## config.mk

```make
export PLATFORM = asap7
export DESIGN_NAME = ps2_kbd_sequencer
export DESIGN_NICKNAME = d
export VERILOG_FILES = /design/src/rtl/ps2_defs.sv /design/src/rtl/ms_timer.sv /design/src/rtl/ps2_kbd_sequencer.sv
export SDC_FILE = /design/constraint.sdc
export NUM_CORES = 1
export LEC_CHECK = 0
export BUFFER_PORTS_ARGS = -buffer_cell BUFx2_ASAP7_75t_R
export CAP_MARGIN = 10
export CORE_MARGIN = 1
export CORE_UTILIZATION = 40
export CORNER = TC
export DETAILED_ROUTE_END_ITERATION = 12
export PLACE_DENSITY = 0.66
export SLEW_MARGIN = 20
export SYNTH_ARGS = -nofsm -noshare
export SYNTH_HDL_FRONTEND = slang
export SYNTH_SLANG_ARGS = --single-unit
export TNS_END_PERCENT = 30
```

## constraint.sdc

```tcl
# times in ps, capacitances in fF
create_clock -name clk6x -period 388 [get_ports clk6x]
set_clock_uncertainty 20 [all_clocks]
set_input_delay 38.8 -clock clk6x [delete_from_list [all_inputs] [get_ports clk6x]]
set_output_delay 38.8 -clock clk6x [all_outputs]
set_load 1 [all_outputs]
```

## src/rtl/ps2_defs.sv

```systemverilog
// ps2_defs: shared definitions for the PS/2 keyboard command sequencer.
//   - CPU-visible status codes and keyboard host reply codes
//   - PS/2 command bytes used by the sequencer itself
//   - sequencer state encoding, job source tag and latched job record
package ps2_defs;

    // cpu_stat_o values (00/01/FA/FE are shared with the host reply status)
    localparam logic [7:0] STAT_IDLE    = 8'h00;
    localparam logic [7:0] STAT_PENDING = 8'h01;
    localparam logic [7:0] STAT_ACK     = 8'hFA;
    localparam logic [7:0] STAT_NACK    = 8'hFE;
    localparam logic [7:0] STAT_TIMEOUT = 8'hFD;

    // PS/2 keyboard commands
    localparam logic [7:0] CMD_SET_LEDS    = 8'hED;
    localparam logic [7:0] CMD_ENABLE_SCAN = 8'hF4;

    // ck1us pulses per millisecond tick, minus one (prescaler wrap value)
    localparam logic [9:0] PRESCALE_LAST = 10'd999;

    typedef enum logic [2:0] {
        ST_INIT_WAIT  = 3'd0,
        ST_IDLE       = 3'd1,
        ST_ISSUE      = 3'd2,
        ST_ISSUE_DATA = 3'd3,
        ST_WAIT_REPLY = 3'd4
    } state_t;

    typedef enum logic [1:0] {
        SRC_INIT = 2'd0,
        SRC_CPU  = 2'd1,
        SRC_LED  = 2'd2
    } src_t;

    typedef struct packed {
        logic [7:0] cmd;
        logic [7:0] data;
        logic       two_byte;
        src_t       src;
    } job_t;

    // True for the two host replies that can end an attempt.
    function automatic logic is_final_reply(input logic [7:0] stat);
        return (stat == STAT_ACK) || (stat == STAT_NACK);
    endfunction

endpackage

```

## src/rtl/ms_timer.sv

```systemverilog
// ms_timer: millisecond time base for the PS/2 sequencer.
//   clk6x   in   system clock, rising edge
//   resetn  in   synchronous active-low reset
//   ck1us   in   1-cycle pulse every microsecond
//   clr_i   in   zero the ms counter (prescaler keeps running)
//   tick_o  out  1-cycle pulse every 1000 ck1us pulses
//   count_o out  ms ticks since reset / last clear, saturating
module ms_timer
    import ps2_defs::*;
#(
    parameter int CNT_W = 16
) (
    input  logic             clk6x,
    input  logic             resetn,
    input  logic             ck1us,
    input  logic             clr_i,
    output logic             tick_o,
    output logic [CNT_W-1:0] count_o
);

    logic [9:0]       pre_q, pre_d;
    logic [CNT_W-1:0] cnt_q, cnt_d;

    always_comb begin
        tick_o = ck1us && (pre_q == PRESCALE_LAST);
        pre_d  = pre_q;
        if (ck1us) begin
            pre_d = tick_o ? 10'd0 : pre_q + 10'd1;
        end
        // The prescaler is never cleared by clr_i, so the first ms of a
        // freshly cleared interval may be short.
        cnt_d = cnt_q;
        if (clr_i) begin
            cnt_d = '0;
        end else if (tick_o && (cnt_q != '1)) begin
            cnt_d = cnt_q + CNT_W'(1);
        end
    end

    always_ff @(posedge clk6x) begin
        if (!resetn) begin
            pre_q <= '0;
            cnt_q <= '0;
        end else begin
            pre_q <= pre_d;
            cnt_q <= cnt_d;
        end
    end

    assign count_o = cnt_q;

endmodule

```

## src/rtl/ps2_kbd_sequencer.sv

```systemverilog
// ps2_kbd_sequencer: serialises CPU commands, LED updates and the power-up
// enable-scanning command onto a PS/2 keyboard host, one job at a time,
// with reply checking, retry on NACK/timeout and a CPU status register.
//   clk6x            in   48 MHz clock, rising edge
//   resetn           in   synchronous active-low reset
//   ck1us            in   1-cycle pulse every microsecond
//   cpu_cmd_i/data_i in   CPU command / data byte
//   cpu_req1_i/2_i   in   1-cycle request for a 1-byte / 2-byte command
//   cpu_busy_o       out  sequencer not idle (CPU requests ignored)
//   cpu_stat_o       out  00 idle, 01 pending, FA ack, FE nack, FD timeout
//   led_state_i      in   {caps, num, scroll}
//   led_upd_i        in   1-cycle LED update request
//   host_wcmddata_o  out  byte for the host TX FIFO (00 when not enqueuing)
//   host_enq_cmd1_o  out  enqueue 1-byte command or data byte of a 2-byte one
//   host_enq_cmd2_o  out  enqueue command byte of a 2-byte command
//   host_stat_i      in   host reply status 00/01/FA/FE
// TIMEOUT_MS and INIT_DELAY_MS must be at least 1.
module ps2_kbd_sequencer
    import ps2_defs::*;
#(
    parameter int         TIMEOUT_MS    = 20,
    parameter int         MAX_RETRY     = 2,
    parameter int         INIT_DELAY_MS = 500,
    parameter logic [7:0] INIT_CMD      = CMD_ENABLE_SCAN
) (
    input  logic       clk6x,
    input  logic       resetn,
    input  logic       ck1us,
    input  logic [7:0] cpu_cmd_i,
    input  logic [7:0] cpu_data_i,
    input  logic       cpu_req1_i,
    input  logic       cpu_req2_i,
    output logic       cpu_busy_o,
    output logic [7:0] cpu_stat_o,
    input  logic [2:0] led_state_i,
    input  logic       led_upd_i,
    output logic [7:0] host_wcmddata_o,
    output logic       host_enq_cmd1_o,
    output logic       host_enq_cmd2_o,
    input  logic [7:0] host_stat_i
);

    localparam int               CNT_W     = 16;
    localparam logic [CNT_W-1:0] INIT_LAST = CNT_W'(INIT_DELAY_MS - 1);
    localparam logic [CNT_W-1:0] TMO_LAST  = CNT_W'(TIMEOUT_MS - 1);
    localparam logic [7:0]       RETRY_MAX = 8'(MAX_RETRY);

    state_t     state_q, state_d;
    job_t       job_q, job_d;
    logic [7:0] retry_q, retry_d;
    logic       armed_q, armed_d;
    logic [7:0] cpu_stat_q, cpu_stat_d;
    logic       led_pend_q, led_pend_d;
    logic [2:0] led_val_q, led_val_d;
    logic       enq1_q, enq1_d;
    logic       enq2_q, enq2_d;
    logic [7:0] wdata_q, wdata_d;

    logic             ms_tick;
    logic             ms_clr;
    logic [CNT_W-1:0] ms_count;

    logic       att_fail;
    logic       job_done;
    logic [7:0] res_code;

    ms_timer #(
        .CNT_W (CNT_W)
    ) u_ms_timer (
        .clk6x   (clk6x),
        .resetn  (resetn),
        .ck1us   (ck1us),
        .clr_i   (ms_clr),
        .tick_o  (ms_tick),
        .count_o (ms_count)
    );

    always_comb begin
        state_d    = state_q;
        job_d      = job_q;
        retry_d    = retry_q;
        armed_d    = armed_q;
        cpu_stat_d = cpu_stat_q;
        // LED requests are captured in every state; later pulses overwrite.
        led_pend_d = led_pend_q | led_upd_i;
        led_val_d  = led_upd_i ? led_state_i : led_val_q;
        enq1_d     = 1'b0;
        enq2_d     = 1'b0;
        wdata_d    = 8'h00;
        ms_clr     = 1'b0;
        att_fail   = 1'b0;
        job_done   = 1'b0;
        res_code   = STAT_TIMEOUT;

        unique case (state_q)
            ST_INIT_WAIT: begin
                // ms counter has run since reset; fire on the last delay tick
                if (ms_tick && (ms_count == INIT_LAST)) begin
                    job_d   = '{cmd: INIT_CMD, data: 8'h00, two_byte: 1'b0, src: SRC_INIT};
                    retry_d = 8'd0;
                    state_d = ST_ISSUE;
                end
            end

            ST_IDLE: begin
                if (cpu_req2_i) begin
                    job_d      = '{cmd: cpu_cmd_i, data: cpu_data_i, two_byte: 1'b1, src: SRC_CPU};
                    retry_d    = 8'd0;
                    cpu_stat_d = STAT_PENDING;
                    state_d    = ST_ISSUE;
                end else if (cpu_req1_i) begin
                    job_d      = '{cmd: cpu_cmd_i, data: 8'h00, two_byte: 1'b0, src: SRC_CPU};
                    retry_d    = 8'd0;
                    cpu_stat_d = STAT_PENDING;
                    state_d    = ST_ISSUE;
                end else if (led_pend_q) begin
                    job_d      = '{cmd: CMD_SET_LEDS, data: {5'b0, led_val_q},
                                   two_byte: 1'b1, src: SRC_LED};
                    retry_d    = 8'd0;
                    // a pulse in this very cycle becomes the next LED job
                    led_pend_d = led_upd_i;
                    state_d    = ST_ISSUE;
                end
            end

            ST_ISSUE: begin
                wdata_d = job_q.cmd;
                if (job_q.two_byte) begin
                    enq2_d  = 1'b1;
                    state_d = ST_ISSUE_DATA;
                end else begin
                    enq1_d  = 1'b1;
                    ms_clr  = 1'b1;
                    armed_d = 1'b0;
                    state_d = ST_WAIT_REPLY;
                end
            end

            ST_ISSUE_DATA: begin
                enq1_d  = 1'b1;
                wdata_d = job_q.data;
                ms_clr  = 1'b1;
                armed_d = 1'b0;
                state_d = ST_WAIT_REPLY;
            end

            ST_WAIT_REPLY: begin
                // host_stat_i may still show the previous job's FA/FE; only a
                // reply seen after 01 (host accepted our bytes) counts.
                if (host_stat_i == STAT_PENDING) begin
                    armed_d = 1'b1;
                end
                if (armed_q && is_final_reply(host_stat_i)) begin
                    res_code = host_stat_i;
                    if (host_stat_i == STAT_ACK) begin
                        job_done = 1'b1;
                    end else begin
                        att_fail = 1'b1;
                    end
                end else if (ms_tick && (ms_count == TMO_LAST)) begin
                    res_code = STAT_TIMEOUT;
                    att_fail = 1'b1;
                end

                if (att_fail) begin
                    if (retry_q < RETRY_MAX) begin
                        retry_d = retry_q + 8'd1;
                        state_d = ST_ISSUE;
                    end else begin
                        job_done = 1'b1;
                    end
                end

                if (job_done) begin
                    state_d = ST_IDLE;
                    if (job_q.src == SRC_CPU) begin
                        cpu_stat_d = res_code;
                    end
                end
            end

            default: begin
                state_d = ST_INIT_WAIT;
            end
        endcase
    end

    always_ff @(posedge clk6x) begin
        if (!resetn) begin
            state_q    <= ST_INIT_WAIT;
            job_q      <= '0;
            retry_q    <= 8'd0;
            armed_q    <= 1'b0;
            cpu_stat_q <= STAT_IDLE;
            led_pend_q <= 1'b0;
            led_val_q  <= 3'b000;
            enq1_q     <= 1'b0;
            enq2_q     <= 1'b0;
            wdata_q    <= 8'h00;
        end else begin
            state_q    <= state_d;
            job_q      <= job_d;
            retry_q    <= retry_d;
            armed_q    <= armed_d;
            cpu_stat_q <= cpu_stat_d;
            led_pend_q <= led_pend_d;
            led_val_q  <= led_val_d;
            enq1_q     <= enq1_d;
            enq2_q     <= enq2_d;
            wdata_q    <= wdata_d;
        end
    end

    assign cpu_busy_o      = (state_q != ST_IDLE);
    assign cpu_stat_o      = cpu_stat_q;
    assign host_enq_cmd1_o = enq1_q;
    assign host_enq_cmd2_o = enq2_q;
    assign host_wcmddata_o = wdata_q;

endmodule

```

# Yosys cells after proc, flatten, opt, wreduce, memory -nomap -nowiden
# Index checks and enable logic that the tools add are counted.
[word_totals]
ff_bits = 79
latchBits = 0
ramBits = 0
rom_bits = 0
in_bits = 33
n_memories = 0
[classes]
add_sub_neg = 3
n_mul = 0
div_mod_pow = 0
n_lt_le_gt_ge = 1
eq_ne = 24
shift = 0
mux = 48
bitwise = 2
n_reduce_logical = 18
[op_table]
columns = ["cell", "n"]
rows = [
  ["$mux W8", 11],
  ["$mux W19", 4],
  ["$pmux W19 S2", 1],
  ["$pmux W8 S2", 2],
  ["$mux W3", 8],
  ["$pmux W8 S3", 1],
  ["$mux W1", 17],
  ["$add A16 B1 Y16 const B", 1],
  ["$eq A16 B5 Y1 const B", 1],
  ["$eq A16 B9 Y1 const B", 1],
  ["$eq A8 B8 Y1 const B", 2],
  ["$ne A16 B16 Y1 const B", 1],
  ["$pmux W3 S5", 1],
  ["$ne A2 B2 Y1 const B", 7],
  ["$add A10 B1 Y10 const B", 1],
  ["$eq A10 B10 Y1 const B", 1],
  ["$mux W10", 1],
  ["$ne A3 B3 Y1 const B", 3],
  ["$add A8 B1 Y8 const B", 1],
  ["$eq A8 B1 Y1 const B", 1],
  ["$lt A8 B2 Y1 const B", 1],
  ["$reduce_and A4 Y1", 2],
  ["$eq A3 B2 Y1 const B", 2],
  ["$reduce_and A3 Y1", 2],
  ["other kinds (17)", 23],
]

# Depth between registers and ports, before layout
# Gate-level depths: netlist (run 1).
[logic_depth]
word_depth = 10
mapped_depth = 9

# Cells and area by module
# Synthesis (run 1) repeated with hierarchy kept, for this count alone.
[hier_totals]
hier_cells = 417
hier_area_um2 = 52.721
[by_module_without_submodules]
columns = ["mod", "instances", "cells_per_inst", "area_each_um2"]
rows = [
  ["ps2_kbd_sequencer", 1, 270, 33.447],
  ["ms_timer", 1, 147, 19.275],
]

# Least setup slack after synthesis (run 1)
# No wires, ideal clock.
[synth_timing]
path_type = "flip-flop to flip-flop"
start = "register u_ms_timer.pre_q[7]"
end = "register u_ms_timer.cnt_q[5], in the netlist u_ms_timer.count_o[5]"
arrival_ps = 307.5
setup_slack_ps = 45.5
stages_incl_launch_ff = 7
synth_period_minus_slack_ps = 342.5
cell_sequence = "DFFHQNx1 > OR4x1 > OR5x1 > AO211x2 > OR3x1 > XOR2x2 > AND2x4"
[synth_via]
elab_chain_cells = 3
[synth_rtl]
columns = ["item", "line", "text"]
rows = [
  ["start: declaration", "ms_timer.sv:21", "logic [9:0] pre_q, pre_d;"],
  ["start signal: assignment", "ms_timer.sv:45", "pre_q <= pre_d;"],
  ["$eq A10 B10 Y1", "ms_timer.sv:25", "tick_o = ck1us && (pre_q == PRESCALE_LAST);"],
  ["$logic_and A1 B1 Y1", "ms_timer.sv:25", ""],
  ["$logic_and A1 B1 Y1", "ms_timer.sv:35", "end else if (tick_o && (cnt_q != '1)) begin"],
  ["end signal: assignment", "ms_timer.sv:46", "cnt_q <= cnt_d;"],
  ["end: declaration", "ms_timer.sv:22", "logic [CNT_W-1:0] cnt_q, cnt_d;"],
]
# Every way passes these cells.
# A chain may end at the register's enable or synchronous reset.

# Worst setup path after layout (run 1)
# Ends and elaborated chain as after synthesis.

==> results of run 1 <==
## worst min-delay path, stage by stage
cell and delay [ps]:
BUFx2 15, INVx1 7, NAND2x1 6, OA211x2 33
## repair_timing
item                                   4_1_cts  5_1_grt
setup endpoints to repair                    0        0
resized for setup                            0        0
hold buffers                                14        5
endpoints found under the hold margin       15        5
## kinds of logic after synthesis
kind of cell,after synthesis,synth area share (%)
flip-flops,75,41.8
AO/OA/AOI/OAI,83,19.0
XOR/XNOR,6,1.84
buffers and inverters,70,7.00
AND/OR/NAND/NOR,169,30.4
## registers in the layout, indices dropped and copies added (netlist names)
name                count
u_ms_timer.count_o     16
u_ms_timer.pre_q       10
host_enq_cmd1_o         1
state_q                 3
job_q                  19
retry_q                 8
host_wcmddata_o         8
led_val_q               3
cpu_stat_o              4
armed_q                 1
host_enq_cmd2_o         1
led_pend_q              1
## cell usage in the layout (no fill, tap or decap), types with 3 or more instances in the layout
master     n
AO221x1    3
BUFx4      9
OA21x2     9
AND4x1    10
AOI21x1    6
INVx1     52
AND2x2    20
OR5x1      7
AND5x1     4
OAI21x1    9
OR3x1     11
XOR2x2     3
XNOR2x2    3
NOR2x1    21
BUFx3      8
OR2x2     13
AO21x1    10
DFFHQNx1  75
OA211x2   27
BUFx2     70
AND3x1    21
AO32x1     9
NAND2x1   44
OR4x1     10
## report_power, final
part / switching (W) / internal, W
Clock: 0.0000796 / 0.0000955
Combinational: 0.0000454 / 0.0000403
Sequential: 0.00000897 / 0.000247
Total: 0.000134 / 0.000382
## routing by layer
layer	vias to the layer above	wire (µm)
M2	1960	401
M3	159	442
M5	0	36
M1	1539	-
M4	41	64
M7	-	0
M6	0	0
## per-stage QoR
stage	instance area, µm²	power, W	instances	setup slack, ps
floorplan	52.3	0.000333	403	45.5
global placement	57.8	0.000348	528	31.2
detailed placement	57.8	0.000348	528	25.4
CTS	60.8	0.000519	557	27.7
global route	61.2	0.000532	562	18.2
finish	61.2	0.000516	562	27.5
## path summary, 6_finish.rpt
path                                          start               endpoint  slack (ps)  cells past startpoint
worst max register to register  u_ms_timer.pre_q[7]  u_ms_timer.count_o[5]          27                      6
worst min register to register           retry_q[7]             retry_q[7]          34                      1
worst max-delay path            u_ms_timer.pre_q[7]  u_ms_timer.count_o[5]          27                      6
worst min-delay path                 led_state_i[1]           led_val_q[1]           3                      4
## cell type report
type                    count  area share (%)
well taps                  84            4.00
clock inverters             2           0.238
multi-input cells         258            43.7
inverters                  52            3.72
flip-flops and latches     75            35.7
clock buffers              13            3.07
repair buffers             78            9.49
## Yosys cell counts (all sizes together) (10+ instances only)
master,count,area [µm²]
OR2,13,1.14
AO21,10,0.875
DFFHQN,75,21.9
INV,52,2.27
AND4,10,1.02
NAND2,46,4.14
AND2,21,1.90
AND3,22,1.94
BUF,18,1.39
OA211,27,3.15
NOR2,21,1.84
OR3,11,0.962
OR4,10,1.02
==> results_dict.tcl, run 1 <==
set metrics [dict create \
    crit_chain "OR4x1 > OR5x1 > AO211x2 > OR3x1 > XOR2x2 > AND2x4" \
    period_share_pct 92.9 \
    required_ps 419 \
    initial_core_util_pct 40.5 \
    drt-initial-drc-count 84 \
    post-route-drc-count 0 \
    gp_routability_congestion 0.538 \
    post-cts-setup-buffers 0 \
    die_x_um 13.4 \
    grt_pass1_vias 3475 \
    crit_path_max_incr_delay_ps 66 \
    synth_seq_cells 75 \
    cpLargestDelayFamily "simple AND/OR/NAND/NOR gates" \
    period_needed_ps 361 \
    rsz0062_at_grt "false" \
    syn_avg_cell_area_um2 0.130 \
    timing.hold.ws_ps 2.94 \
    syn_nets 436 \
    dp_hpwl_um 695 \
    cts_tree "done" \
    yosysUniqueCellTypes 37 \
    crit_fanout 8 \
    firstDrtPassIters 2 \
    area_growth_syn_to_layout_pct 17.0 \
    viasPerCell 6.58 \
    globalRouteOverflowTotal 0 \
    routed_wl_um 944 \
    grt_use_m2_pct 14.9 \
    worst_pin_slew_ps 107 \
    ys_seq_area_share_pct 41.8 \
    slew_violations 0 \
    numCtsBuffers 9 \
    grt-busiest-layer "M2" \
    multi_input_area_um2 26.8 \
    worstSetupStartpointType "flop" \
    worst_setup_path_end_kind "flop" \
    io_buffers 51 \
    finalSetupTns_ps 0 \
    num_vias 3699 \
    nNetsFinal 507 \
    h-tree-depth 3 \
    core_area_um2 129 \
    use_m4_pct 1.97 \
    cts-root-buf "BUFx4" \
    crit_arrival_ps 392 \
    diodes 0 \
    setup_viol_count_final 0 \
    n_fill_cell 635 \
    routedWlPerCell_um 1.68 \
    clock.fmax_mhz 2770 \
    hold_viol_final 0 \
    setup.worst_path.class "reg -> reg" \
    critical_path_buf_inv_count 0 \
    max_slew_margin_pct 66.6 \
    netlist_area_um2 52.3 \
    final_util_pct 47.3 \
    fp-row-count 42 \
    synthArstFlopShare_pct 0 \
    drive_gt1_share_pct 36.8 \
    peakVddDrop_mv 2.88 \
    track_usage_pct 6.64 \
    clock_latency_ps 63 \
    status "complete, no violations" \
    die_h_um 13.4 \
    antenna_left 0 \
    grt_max_degree 28 \
    grt_pass1_wl_um 1550 \
    ys_warn_count 1 \
    slowest_stage "DFFHQNx1" \
    max-cap-violations 0 \
    cts.sinks 75 \
    dieArea_um2 180 \
    cts.clk_slew.worst_paths_ps 23 \
    syn_inst 403 \
    hp-class "in -> reg" \
    synth-main-ff-cell "DFFHQNx1" \
    final-seq-area_um2 21.9 \
    p_leak_nw 57.4 \
    powerDensity_mw_per_mm2 8440 \
    clock_path_buffers 2 \
    io_pins 52 \
    m3_usage_pct 12.6 \
]
(Power assumes the default switching activity.)
==> run 2, diff against run 1 <==
--- a/config.mk
+++ b/config.mk
@@ -11,7 +11,7 @@
 export CORE_UTILIZATION = 40
 export CORNER = TC
 export DETAILED_ROUTE_END_ITERATION = 12
-export PLACE_DENSITY = 0.66
+export PLACE_DENSITY = 0.69
 export SLEW_MARGIN = 20
 export SYNTH_ARGS = -nofsm -noshare
 export SYNTH_HDL_FRONTEND = slang
==> constraint.sdc (replaced) <==
# times in ps, capacitances in fF
create_clock -name clk6x -period 330 [get_ports clk6x]
set_clock_uncertainty 20 [all_clocks]
set_input_delay 33 -clock clk6x [delete_from_list [all_inputs] [get_ports clk6x]]
set_output_delay 33 -clock clk6x [all_outputs]
set_load 1 [all_outputs]
==> results_dict.tcl, run 2 (same netlist as run 1, synthesis figures left out) <==
set metrics [dict create \
    clock_latency_ps 64 \
    die_h_um 13.4 \
    gp_routability_congestion 0.533 \
    post-route-drc-count 0 \
    numCtsBuffers 9 \
    startpoint "u_ms_timer.pre_q[6]" \
    cts_tree "done" \
    rsz0062_at_grt "false" \
    required_ps 369 \
    drt-initial-drc-count 74 \
    area_growth_syn_to_layout_pct 23.1 \
    fp-row-count 42 \
    worst_pin_slew_ps 97.6 \
    max-cap-violations 0 \
    cts.sinks 75 \
    nNetsFinal 545 \
    worst_setup_path_end_kind "flop" \
    antenna_left 0 \
    crit_fanout 3 \
    track_usage_pct 7.31 \
    grt_pass1_vias 3808 \
    n_fill_cell 642 \
    setup.worst_path.class "reg -> reg" \
    routedWlPerCell_um 1.72 \
    die_x_um 13.4 \
    dieArea_um2 180 \
    globalRouteOverflowTotal 0 \
    grt_pass1_wl_um 1700 \
    ff2ff_path_depth 6 \
    period_share_pct 98.0 \
    max_slew_margin_pct 69.5 \
    num_vias 3842 \
    period_needed_ps 323 \
    status "complete, no violations" \
    cts-root-buf "BUFx4" \
    dp_hpwl_um 760 \
    p_leak_nw 64.0 \
    timing.hold.ws_ps 3.09 \
    io_pins 52 \
    r2r_setup_slack_ps 7 \
    clock_path_buffers 2 \
    powerDensity_mw_per_mm2 9420 \
    final_util_pct 49.8 \
    top_register "job_q" \
    h-tree-depth 3 \
    peakVddDrop_mv 3.54 \
    cts.clk_slew.worst_paths_ps 23 \
    final_cell_mix "BUFx2 (80), DFFHQNx1 (75), INVx1 (52)" \
    viasPerCell 6.40 \
    cts_resized 0 \
    io_buffers 51 \
    r2r_start "u_ms_timer.pre_q[6]" \
    initial_core_util_pct 40.5 \
    drive_gt1_share_pct 41.5 \
    reg2reg_to "cpu_stat_o[0]" \
    grt_max_degree 43 \
    slew_violations 0 \
    hold_viol_final 0 \
    setup_viol_count_final 0 \
    worstSetupStartpointType "flop" \
    routed_wl_um 1030 \
    final_common_cell "BUFx2" \
    crit_arrival_ps 362 \
    dpl-instance-area_um2 60.1 \
    core_area_um2 129 \
    endpoint "cpu_stat_o[0]" \
    clock.fmax_mhz 3090 \
    diodes 0 \
    largest_reg_flops 19 \
    final_cell_area_um2 64.4 \
    firstDrtPassIters 3 \
    hp-class "in -> reg" \
]
-- run 2: cell count changes in the layout (fill, tap and decap cells not counted) --
cell,change
BUFx3,+27
BUFx2,+10
BUFx6f,+2
BUFx10,-1
INVx3,-1
INVx5,+1
-- run 2: routing by layer --
layer | GRT usage (%) | wire length, µm
M2 | 15.9 | 429
M3 | 14.4 | 490
M4 | 2.93 | 76
M5 | 2.60 | 34
M6 | 0 | 0
M7 | 0 | 0
-- run 2: report_power, final --
group          leakage, nW  internal (W)  switching (W)  total, W
combinational         45.0     0.0000526      0.0000549  0.000107
sequential            16.5      0.000290      0.0000106  0.000301
clock                 2.51      0.000103      0.0000952  0.000198
total                 64.0      0.000446       0.000161  0.000606
-- run 2: what timing repair did --
action | 4_1_cts | 5_1_grt
hold buffers | 25 | 3
setup endpoints to repair | 0 | 3
setup buffers | 0 | 4
hold endpoints to repair | 21 | 3
-- run 2: area by class of cell --
cell class / instances / area [µm²] / share of cell area, %
Clock buffer: 13 / 1.75 / 2.72
Clock inverter: 2 / 0.175 / 0.272
Inverter: 52 / 2.27 / 3.53
Multi-Input combinational cell: 258 / 26.8 / 41.6
Sequential cell: 75 / 21.9 / 34.0
Tap cell: 84 / 2.45 / 3.80
Timing Repair Buffer: 116 / 9.11 / 14.2
-- run 2: worst min-delay path by stage --
stage                    from            end  cells after the start
6_report       host_stat_i[1]        armed_q                      5
5_1_grt         cpu_data_i[6]       job_q[9]                      4
4_1_cts         cpu_data_i[2]       job_q[5]                      3
3_5_place_dp       retry_q[4]     retry_q[4]                      1
3_3_place_gp       retry_q[7]     retry_q[7]                      1
2_1_floorplan          resetn  cpu_stat_o[1]                      2
-- run 2: critical path: stages, from the launching register on --
cell and delay [ps]:
DFFHQNx1 60, OR2x2 28, OR5x1 53, OR5x1 52
AO21x1 30, AO221x1 37, OA211x2 37
-- run 2: per-stage QoR --
| stage | power, W | worst slack, ps | cells | TNS (ps) |
|---|---|---|---|---|
| global route | 0.000624 | 0.0632 | 600 | 0 |
| detailed placement | 0.000414 | 8.08 | 553 | 0 |
| CTS | 0.000609 | 2.40 | 593 | 0 |
| global placement | 0.000413 | 9.72 | 553 | 0 |
| finish | 0.000606 | 6.58 | 600 | 0 |
| floorplan | 0.000391 | -6.83 | 403 | -7.39 |
